`src/rtl/uc_multiciclo.sv`:
```
// ---------------------------------------------------------------------------
// uc_multiciclo
//   Control unit for a multicycle RV32I datapath (one shared memory, one ALU,
//   PC / IR / ALUOut / Data registers). Moore-style FSM: every control output
//   is decoded from the current state. The only exceptions are the handshake
//   and branch qualifiers (mem_ready, zero), which gate a few strobes so that a
//   stalled access or an untaken branch never produces a write.
//   Supported instructions: lw, sw, R-type, I-type ALU, beq, jal.
// ---------------------------------------------------------------------------
module uc_multiciclo (
    input  logic       clk,
    input  logic       rst_n,
    input  logic [6:0] op,
    input  logic [2:0] func3,
    input  logic       func7,
    input  logic       zero,
    input  logic       mem_ready,
    output logic       pcWrite,
    output logic       adrSrc,
    output logic       memWrite,
    output logic       irWrite,
    output logic       regWrite,
    output logic [1:0] resultSrc,
    output logic [1:0] aluSrcA,
    output logic [1:0] aluSrcB,
    output logic [2:0] aluControl,
    output logic [1:0] immSrc,
    output logic       instr_done,
    output logic       illegal,
    output logic [3:0] state
);

    // State codes are visible on the debug port, so they are fixed values.
    localparam logic [3:0] S_FETCH    = 4'd0;
    localparam logic [3:0] S_DECODE   = 4'd1;
    localparam logic [3:0] S_MEMADR   = 4'd2;
    localparam logic [3:0] S_MEMREAD  = 4'd3;
    localparam logic [3:0] S_MEMWB    = 4'd4;
    localparam logic [3:0] S_MEMWRITE = 4'd5;
    localparam logic [3:0] S_EXECR    = 4'd6;
    localparam logic [3:0] S_ALUWB    = 4'd7;
    localparam logic [3:0] S_EXECI    = 4'd8;
    localparam logic [3:0] S_JAL      = 4'd9;
    localparam logic [3:0] S_BEQ      = 4'd10;

    // Opcodes understood by this control unit.
    localparam logic [6:0] OP_LW  = 7'b0000011;
    localparam logic [6:0] OP_SW  = 7'b0100011;
    localparam logic [6:0] OP_R   = 7'b0110011;
    localparam logic [6:0] OP_I   = 7'b0010011;
    localparam logic [6:0] OP_JAL = 7'b1101111;
    localparam logic [6:0] OP_BEQ = 7'b1100011;

    // ALU operation encodings shared with the single-cycle datapath.
    localparam logic [2:0] ALU_ADD = 3'b000;
    localparam logic [2:0] ALU_SUB = 3'b001;
    localparam logic [2:0] ALU_AND = 3'b010;
    localparam logic [2:0] ALU_OR  = 3'b011;
    localparam logic [2:0] ALU_SLT = 3'b101;

    // Mux select encodings.
    localparam logic [1:0] RES_ALUOUT = 2'b00;
    localparam logic [1:0] RES_DATA   = 2'b01;
    localparam logic [1:0] RES_ALU    = 2'b10;
    localparam logic [1:0] SRCA_PC    = 2'b00;
    localparam logic [1:0] SRCA_OLDPC = 2'b01;
    localparam logic [1:0] SRCA_RS1   = 2'b10;
    localparam logic [1:0] SRCB_RS2   = 2'b00;
    localparam logic [1:0] SRCB_IMM   = 2'b01;
    localparam logic [1:0] SRCB_FOUR  = 2'b10;

    // Immediate format encodings.
    localparam logic [1:0] IMM_I = 2'b00;
    localparam logic [1:0] IMM_S = 2'b01;
    localparam logic [1:0] IMM_B = 2'b10;
    localparam logic [1:0] IMM_J = 2'b11;

    logic [3:0] state_q;
    logic [3:0] state_d;
    logic       op_supported;

    // Raw enables before the reset gate.
    logic pc_we;
    logic mem_we;
    logic ir_we;
    logic reg_we;
    logic done_raw;
    logic illegal_raw;

    // func3/func7 to ALU operation. Subtraction is only meaningful for R-type
    // (op[5]=1); addi with instr[30] set is still an add.
    function automatic logic [2:0] alu_decode(input logic       op5,
                                              input logic [2:0] f3,
                                              input logic       f7);
        logic [2:0] ctl;
        case (f3)
            3'b000:  ctl = (op5 && f7) ? ALU_SUB : ALU_ADD;
            3'b010:  ctl = ALU_SLT;
            3'b110:  ctl = ALU_OR;
            3'b111:  ctl = ALU_AND;
            default: ctl = ALU_ADD;
        endcase
        return ctl;
    endfunction

    // Opcode is one the sequencer knows how to execute.
    always_comb begin
        op_supported = (op == OP_LW) || (op == OP_SW) || (op == OP_R) ||
                       (op == OP_I)  || (op == OP_JAL) || (op == OP_BEQ);
    end

    // State register; reset lands in FETCH and aborts any instruction in flight.
    always_ff @(posedge clk or negedge rst_n) begin
        if (!rst_n) begin
            state_q <= S_FETCH;
        end else begin
            state_q <= state_d;
        end
    end

    // Next-state logic; memory states hold until the access completes.
    always_comb begin
        state_d = S_FETCH;
        case (state_q)
            S_FETCH:    state_d = mem_ready ? S_DECODE : S_FETCH;
            S_DECODE: begin
                case (op)
                    OP_LW, OP_SW: state_d = S_MEMADR;
                    OP_R:         state_d = S_EXECR;
                    OP_I:         state_d = S_EXECI;
                    OP_JAL:       state_d = S_JAL;
                    OP_BEQ:       state_d = S_BEQ;
                    default:      state_d = S_FETCH;
                endcase
            end
            S_MEMADR:   state_d = (op == OP_SW) ? S_MEMWRITE : S_MEMREAD;
            S_MEMREAD:  state_d = mem_ready ? S_MEMWB : S_MEMREAD;
            S_MEMWB:    state_d = S_FETCH;
            S_MEMWRITE: state_d = mem_ready ? S_FETCH : S_MEMWRITE;
            S_EXECR:    state_d = S_ALUWB;
            S_EXECI:    state_d = S_ALUWB;
            S_JAL:      state_d = S_ALUWB;
            S_ALUWB:    state_d = S_FETCH;
            S_BEQ:      state_d = S_FETCH;
            default:    state_d = S_FETCH;
        endcase
    end

    // Immediate format follows the opcode regardless of state.
    always_comb begin
        case (op)
            OP_SW:   immSrc = IMM_S;
            OP_BEQ:  immSrc = IMM_B;
            OP_JAL:  immSrc = IMM_J;
            default: immSrc = IMM_I;
        endcase
    end

    // Per-state datapath selects and raw enables; anything not set stays 0.
    always_comb begin
        adrSrc      = 1'b0;
        resultSrc   = RES_ALUOUT;
        aluSrcA     = SRCA_PC;
        aluSrcB     = SRCB_RS2;
        aluControl  = ALU_ADD;
        pc_we       = 1'b0;
        mem_we      = 1'b0;
        ir_we       = 1'b0;
        reg_we      = 1'b0;
        done_raw    = 1'b0;
        illegal_raw = 1'b0;
        case (state_q)
            S_FETCH: begin
                // PC+4 is written back only when the instruction word arrives,
                // so a stalled fetch advances the PC exactly once.
                aluSrcA   = SRCA_PC;
                aluSrcB   = SRCB_FOUR;
                resultSrc = RES_ALU;
                ir_we     = mem_ready;
                pc_we     = mem_ready;
            end
            S_DECODE: begin
                // Speculatively compute oldPC+imm for beq/jal into ALUOut.
                aluSrcA     = SRCA_OLDPC;
                aluSrcB     = SRCB_IMM;
                illegal_raw = !op_supported;
                done_raw    = !op_supported;
            end
            S_MEMADR: begin
                aluSrcA = SRCA_RS1;
                aluSrcB = SRCB_IMM;
            end
            S_MEMREAD: begin
                adrSrc = 1'b1;
            end
            S_MEMWB: begin
                resultSrc = RES_DATA;
                reg_we    = 1'b1;
                done_raw  = 1'b1;
            end
            S_MEMWRITE: begin
                adrSrc   = 1'b1;
                mem_we   = 1'b1;
                done_raw = mem_ready;
            end
            S_EXECR: begin
                aluSrcA    = SRCA_RS1;
                aluSrcB    = SRCB_RS2;
                aluControl = alu_decode(op[5], func3, func7);
            end
            S_EXECI: begin
                aluSrcA    = SRCA_RS1;
                aluSrcB    = SRCB_IMM;
                aluControl = alu_decode(op[5], func3, func7);
            end
            S_ALUWB: begin
                resultSrc = RES_ALUOUT;
                reg_we    = 1'b1;
                done_raw  = 1'b1;
            end
            S_JAL: begin
                // ALU forms the link value oldPC+4 while PC takes the target
                // already sitting in ALUOut.
                aluSrcA   = SRCA_OLDPC;
                aluSrcB   = SRCB_FOUR;
                resultSrc = RES_ALUOUT;
                pc_we     = 1'b1;
            end
            S_BEQ: begin
                aluSrcA    = SRCA_RS1;
                aluSrcB    = SRCB_RS2;
                aluControl = ALU_SUB;
                resultSrc  = RES_ALUOUT;
                pc_we      = zero;
                done_raw   = 1'b1;
            end
            default: begin
                // Unused codes produce no activity and fall back to FETCH.
            end
        endcase
    end

    // Write strobes are suppressed while reset is asserted so a reset in the
    // middle of an access never leaks a partial write.
    always_comb begin
        pcWrite    = pc_we       & rst_n;
        memWrite   = mem_we      & rst_n;
        irWrite    = ir_we       & rst_n;
        regWrite   = reg_we      & rst_n;
        instr_done = done_raw    & rst_n;
        illegal    = illegal_raw & rst_n;
        state      = state_q;
    end

endmodule

```
`config.mk`:
```
export PLATFORM = asap7
export DESIGN_NAME = uc_multiciclo
export DESIGN_NICKNAME = d
export VERILOG_FILES = /design/src/rtl/uc_multiciclo.sv
export SDC_FILE = /design/constraint.sdc
export NUM_CORES = 1
export LEC_CHECK = 0
export ABC_AREA = 1
export BUFFER_PORTS_ARGS = -buffer_cell BUFx2_ASAP7_75t_R
export CAP_MARGIN = 20
export CORE_MARGIN = 0.5
export CORE_UTILIZATION = 38
export CORNER = BC
export DETAILED_ROUTE_END_ITERATION = 16
export PLACE_DENSITY = 0.65
export SETUP_SLACK_MARGIN = 20.0
export SLEW_MARGIN = 20
export SYNTH_ARGS = -nofsm -noshare
export SYNTH_HDL_FRONTEND = slang
export SYNTH_SLANG_ARGS = --single-unit
```
`constraint.sdc`:
```
# times in ps, capacitances in fF
create_clock -name clk -period 236 [get_ports clk]
set_clock_uncertainty 5 [all_clocks]
set_input_delay 47.2 -clock clk [delete_from_list [all_inputs] [get_ports clk]]
set_output_delay 47.2 -clock clk [all_outputs]
set_load 10 [all_outputs]
```
Word-level counts from Yosys, hierarchy flattened
Index checks and enable logic that the tools add are counted.

word-level totals
  output and inout bits = 22
  bits in registers = 4

cells by class
  bitwise operators = 6
  reduce and logical (&&, ||, !) cells = 19
  muxes and demuxes = 20
  equality and inequality tests = 19

operators with widths
  cell                                                                   number
  4-bit one-hot mux with 6 select lines                                  1
  4-bit one-hot mux with 5 select lines                                  1
  4-bit by 3-bit equality test with 1-bit output, second input constant  4
  7-bit by 6-bit equality test with 1-bit output, second input constant  2
  7-bit equality test, second input constant                             2
  4-bit equality test, second input constant                             3
  2-bit one-hot mux with 2 select lines                                  3
  3-bit one-hot mux with 4 select lines                                  1
  2-bit OR reduction                                                     6
  3-bit 2-to-1 mux                                                       3
  3-bit OR reduction                                                     3
  4-bit by 2-bit equality test with 1-bit output, second input constant  2
  7-bit by 2-bit equality test with 1-bit output, second input constant  1
  7-bit by 5-bit equality test with 1-bit output, second input constant  1
  1-bit 2-to-1 mux                                                       7
  1-bit AND                                                              6
  3-bit equality test, second input constant                             2
  1-bit one-hot mux with 3 select lines                                  2
  2-bit one-hot mux with 3 select lines                                  1
  3-bit one-hot mux with 2 select lines                                  1
  1-bit logical OR                                                       5
  4-bit by 1-bit equality test with 1-bit output, second input constant  1
  4-bit logical NOT                                                      1
  4-bit OR reduction                                                     1
  other kinds (4)                                                        4

Longest topological paths before layout
  depth after elaboration = 9
  mapped depth = 7
  gate-level depth less buffers = 7

Least setup slack after synthesis
No wires, ideal clock.

  path kind = register to output
  from = register state_q[1], in the netlist state[1]
  to = output instr_done
  data arrival time = 184.3 ps
  required time = 183.8 ps
  path slack = -0.5 ps
  cell stages (with the launch flop) = 7
  cells stage by stage = DFFASRHQNx1 > INVx5 > NOR2x2 > NAND2x1 > NOR2x2 > AOI21x1 > NAND2x2

between the ends
  word-level cells in the longest chain between the ends = 4
  elaborated cells between the ends (all ways) = 8
  those cells by class = eq/ne: 5; mux: 1; bitwise: 1; reduce/logical: 1

RTL lines
  item                                                                                   RTL line  text
  start, declared                                                                        78        logic [3:0] state_q;
  start signal, assigned                                                                 117       state_q <= state_d;
  4-bit equality test or 4-bit by 3-bit equality test with 1-bit output (tied branches)  172       case (state_q)
  3-bit OR reduction (no source line)                                                    n/a
  1-bit one-hot mux with 3 select lines *                                                172
  1-bit AND *                                                                            250       instr_done = done_raw & rst_n;
  end, declared                                                                          28        output logic instr_done,

Mark *: on every way between the ends. The rest lies on a longest branch, timed or not.

Worst setup path in the final report
  from = register state_q[3], in the netlist state[3]
  to = output instr_done

The elaborated chain is that of the path after synthesis.

==> flow_metrics.env <==
export IMPL_wl_um=255
export IMPL_grt_max_degree=6
export IMPL_ys_ff_latch=4
export IMPL_maxCapViolCount=0
export IMPL_ioPinCount=37
export IMPL_synthesis_area_um2=12.2
export IMPL_cts_tree="built"
export IMPL_placed_area_um2=17.3
export IMPL_dieWidth_um=6.67
export IMPL_drt_iter0_drc=16
export IMPL_grt_pass1_vias=1144
export IMPL_yosysSeqAreaShare_pct=12.4
export IMPL_dr_total_vias=1099
export IMPL_clkTransAtPathRegs_ps=7
export IMPL_wl_m3_um=143
export IMPL_grt_pass1_wl_um=446
export IMPL_slew_viol_final=0
export IMPL_dr_pass1_iters=2
export IMPL_die_h_um=6.67
export IMPL_gp_congestion=0.471
export IMPL_antenna_left=0
export IMPL_port_buffers=36
export IMPL_maxSlewHeadroom_pct=86.1
export IMPL_synth_top_area_share_pct=13.6
export IMPL_dp_hpwl_um=209
export IMPL_clk_latency_ps=25
export IMPL_finalHoldViolations=0
export IMPL_p_per_area_nw_per_um2=32200
export IMPL_wl_m2_um=87
export IMPL_diodes=0
export IMPL_fmax_ghz=4.37
export IMPL_htree_levels=1
export IMPL_fp_row_count=20
export IMPL_drcViolationCount=0
export IMPL_final_cells=212
export IMPL_clockRootBuffer="BUFx2"
export IMPL_register_area_um2=1.52
export IMPL_hp_class="in -> async"
export IMPL_crit_start="state[3]"
export IMPL_fin_crit_sh_pct=97.0
export IMPL_rsz0062_at_grt="true"
export IMPL_mostFrequentLayoutCells="25 x BUFx2, 21 x BUFx3, 17 x BUFx6f"
export IMPL_avgSynthCellArea_um2=0.115
export IMPL_final_area_um2=20.5
export IMPL_yosys_area_top_type="NOR2x1"
export IMPL_multiInputGateArea_um2=10.4
export IMPL_final_common_cell="BUFx2"
export IMPL_arrival_ps=177
export IMPL_worst_slack_ps=7.12
export IMPL_yosys_cell_types_count=24
export IMPL_worst_setup_path_end_kind="output pin"
export IMPL_tns_ps=0
export IMPL_clkSinkCount=4
export IMPL_startpoint_type="flip-flop"
export IMPL_largest_register_ffs=4
export IMPL_nNetsFinal=189
export IMPL_drive_gt1_share_pct=65.7
export IMPL_wl_m4_um=12
export IMPL_syn_inst=106
export IMPL_r2r_start="state[2]"
export IMPL_cts_made_buffers=3
export IMPL_tightest_slew_ps=44.5
export IMPL_p_leak_nw=15.5
export IMPL_setup_viol=0
export IMPL_clock_path_buffers=2
export IMPL_critPathKind="reg -> out"
export IMPL_ir_drop_mv=23.7
export IMPL_dieArea_um2=44.5
export IMPL_core_area_um2=30.3
export IMPL_fin_util_pct=67.7
export IMPL_place_inst=193
export IMPL_cp_data_required_time_ps=184
export IMPL_synth_area_leaders="NOR2x1 14%, NAND2x2 13%, DFFASRHQNx1 12%"
export IMPL_overflow=0
export IMPL_critPathMaxFanout=3
export IMPL_grt_usage_pct=7.76
export IMPL_outcome="complete, no violations"
export IMPL_initial_core_util_pct=40.3
export IMPL_syn_to_final_growth_pct=68.0
export IMPL_yosysWarnings=1
export IMPL_wl_per_cell_um=1.20
export IMPL_dp_slack_ps=11.5
export IMPL_fillerInstances=156
export IMPL_post_route_min_period_ps=229
export IMPL_drt_vias_per_instance=5.18
[worst paths after layout]
check	endpoint	slack (ps)	cells past startpoint
hold / removal	state[2]	13	1
min in group clk	state[2]	54	5
max in group asynchronous	state[0]	203	1
setup / recovery	instr_done	7	8
setup reg to reg	state[0]	59	9
hold reg to reg	state[2]	90	6
[layer usage]
layer  track usage, %  part of all wire (%)
M6                  0                     0
M5               2.80                   4.3
M4               1.07                   4.7
M2               15.4                    34
M7                  0                     0
M3               18.0                    56
[cell families (layout without fill, tap and decap cells)]
logic type / after synthesis / count (layout) / synth area share (%)
AO/OA/AOI/OAI: 15 / 15 / 13.4
buffers and inverters: 19 / 82 / 9.07
flip-flops: 4 / 4 / 12.4
other: 1 / 4 / 0.358
AND/OR/NAND/NOR: 67 / 67 / 64.8
[timing repair]
item	CTS	global route
resized for setup	42	9
hold buffers	0	0
endpoints found under the setup margin	13	15
setup buffers	12	4
pin swaps	10	10
hold endpoints to repair	0	0
[critical path: stages (launching register included)]
cell and delay (ps):
DFFASRHQNx1 44, BUFx3 19, NAND2x2 12, INVx3 8, NAND2x2 12, NOR3x1 14, NAND2x2 17, NAND2x2 8
BUFx6f 17
[area by class of cell]
cell class / instances / area share [%]
multi-input cells: 82 / 50.4
repair buffers: 60 / 28.8
flip-flops and latches: 4 / 7.39
inverters: 19 / 5.75
well taps: 40 / 5.68
clock buffers: 3 / 1.07
tie cells: 4 / 0.852
[synthesized netlist by cell type]
| cell type | n |
|---|---|
| AND2x2 | 4 |
| AND3x1 | 4 |
| AND4x1 | 1 |
| AO21x1 | 4 |
| AO22x1 | 1 |
| AOI21x1 | 6 |
| DFFASRHQNx1 | 4 |
| INVx1 | 9 |
| INVx2 | 6 |
| INVx3 | 1 |
| INVx4 | 1 |
| INVx5 | 2 |
| NAND2x1 | 12 |
| NAND2x2 | 11 |
| NAND3x1 | 3 |
| NAND3x2 | 2 |
| NOR2x1 | 19 |
| NOR2x2 | 6 |
| NOR3x1 | 3 |
| NOR3x2 | 1 |
| OA21x2 | 1 |
| OAI21x1 | 3 |
| OR3x1 | 1 |
| TIEHIx1 | 1 |
[stage by stage]
| stage | power [mW] | hold slack, ps |
|---|---|---|
| floorplan | 0.424 | 25.3 |
| global placement | 0.520 | 41.9 |
| detailed placement | 0.521 | 42.3 |
| CTS | 0.640 | 12.8 |
| global route | 0.681 | 12.7 |
| finish | 0.661 | 12.6 |
[where the power goes]
part | leakage (nW) | switching [mW] | internal, mW | total (mW)
combinational | 14.9 | 0.373 | 0.226 | 0.599
sequential | 0.417 | 0.00451 | 0.0315 | 0.0360
clock | 0.130 | 0.00947 | 0.0167 | 0.0262
Power figures use the tool's default switching activity.
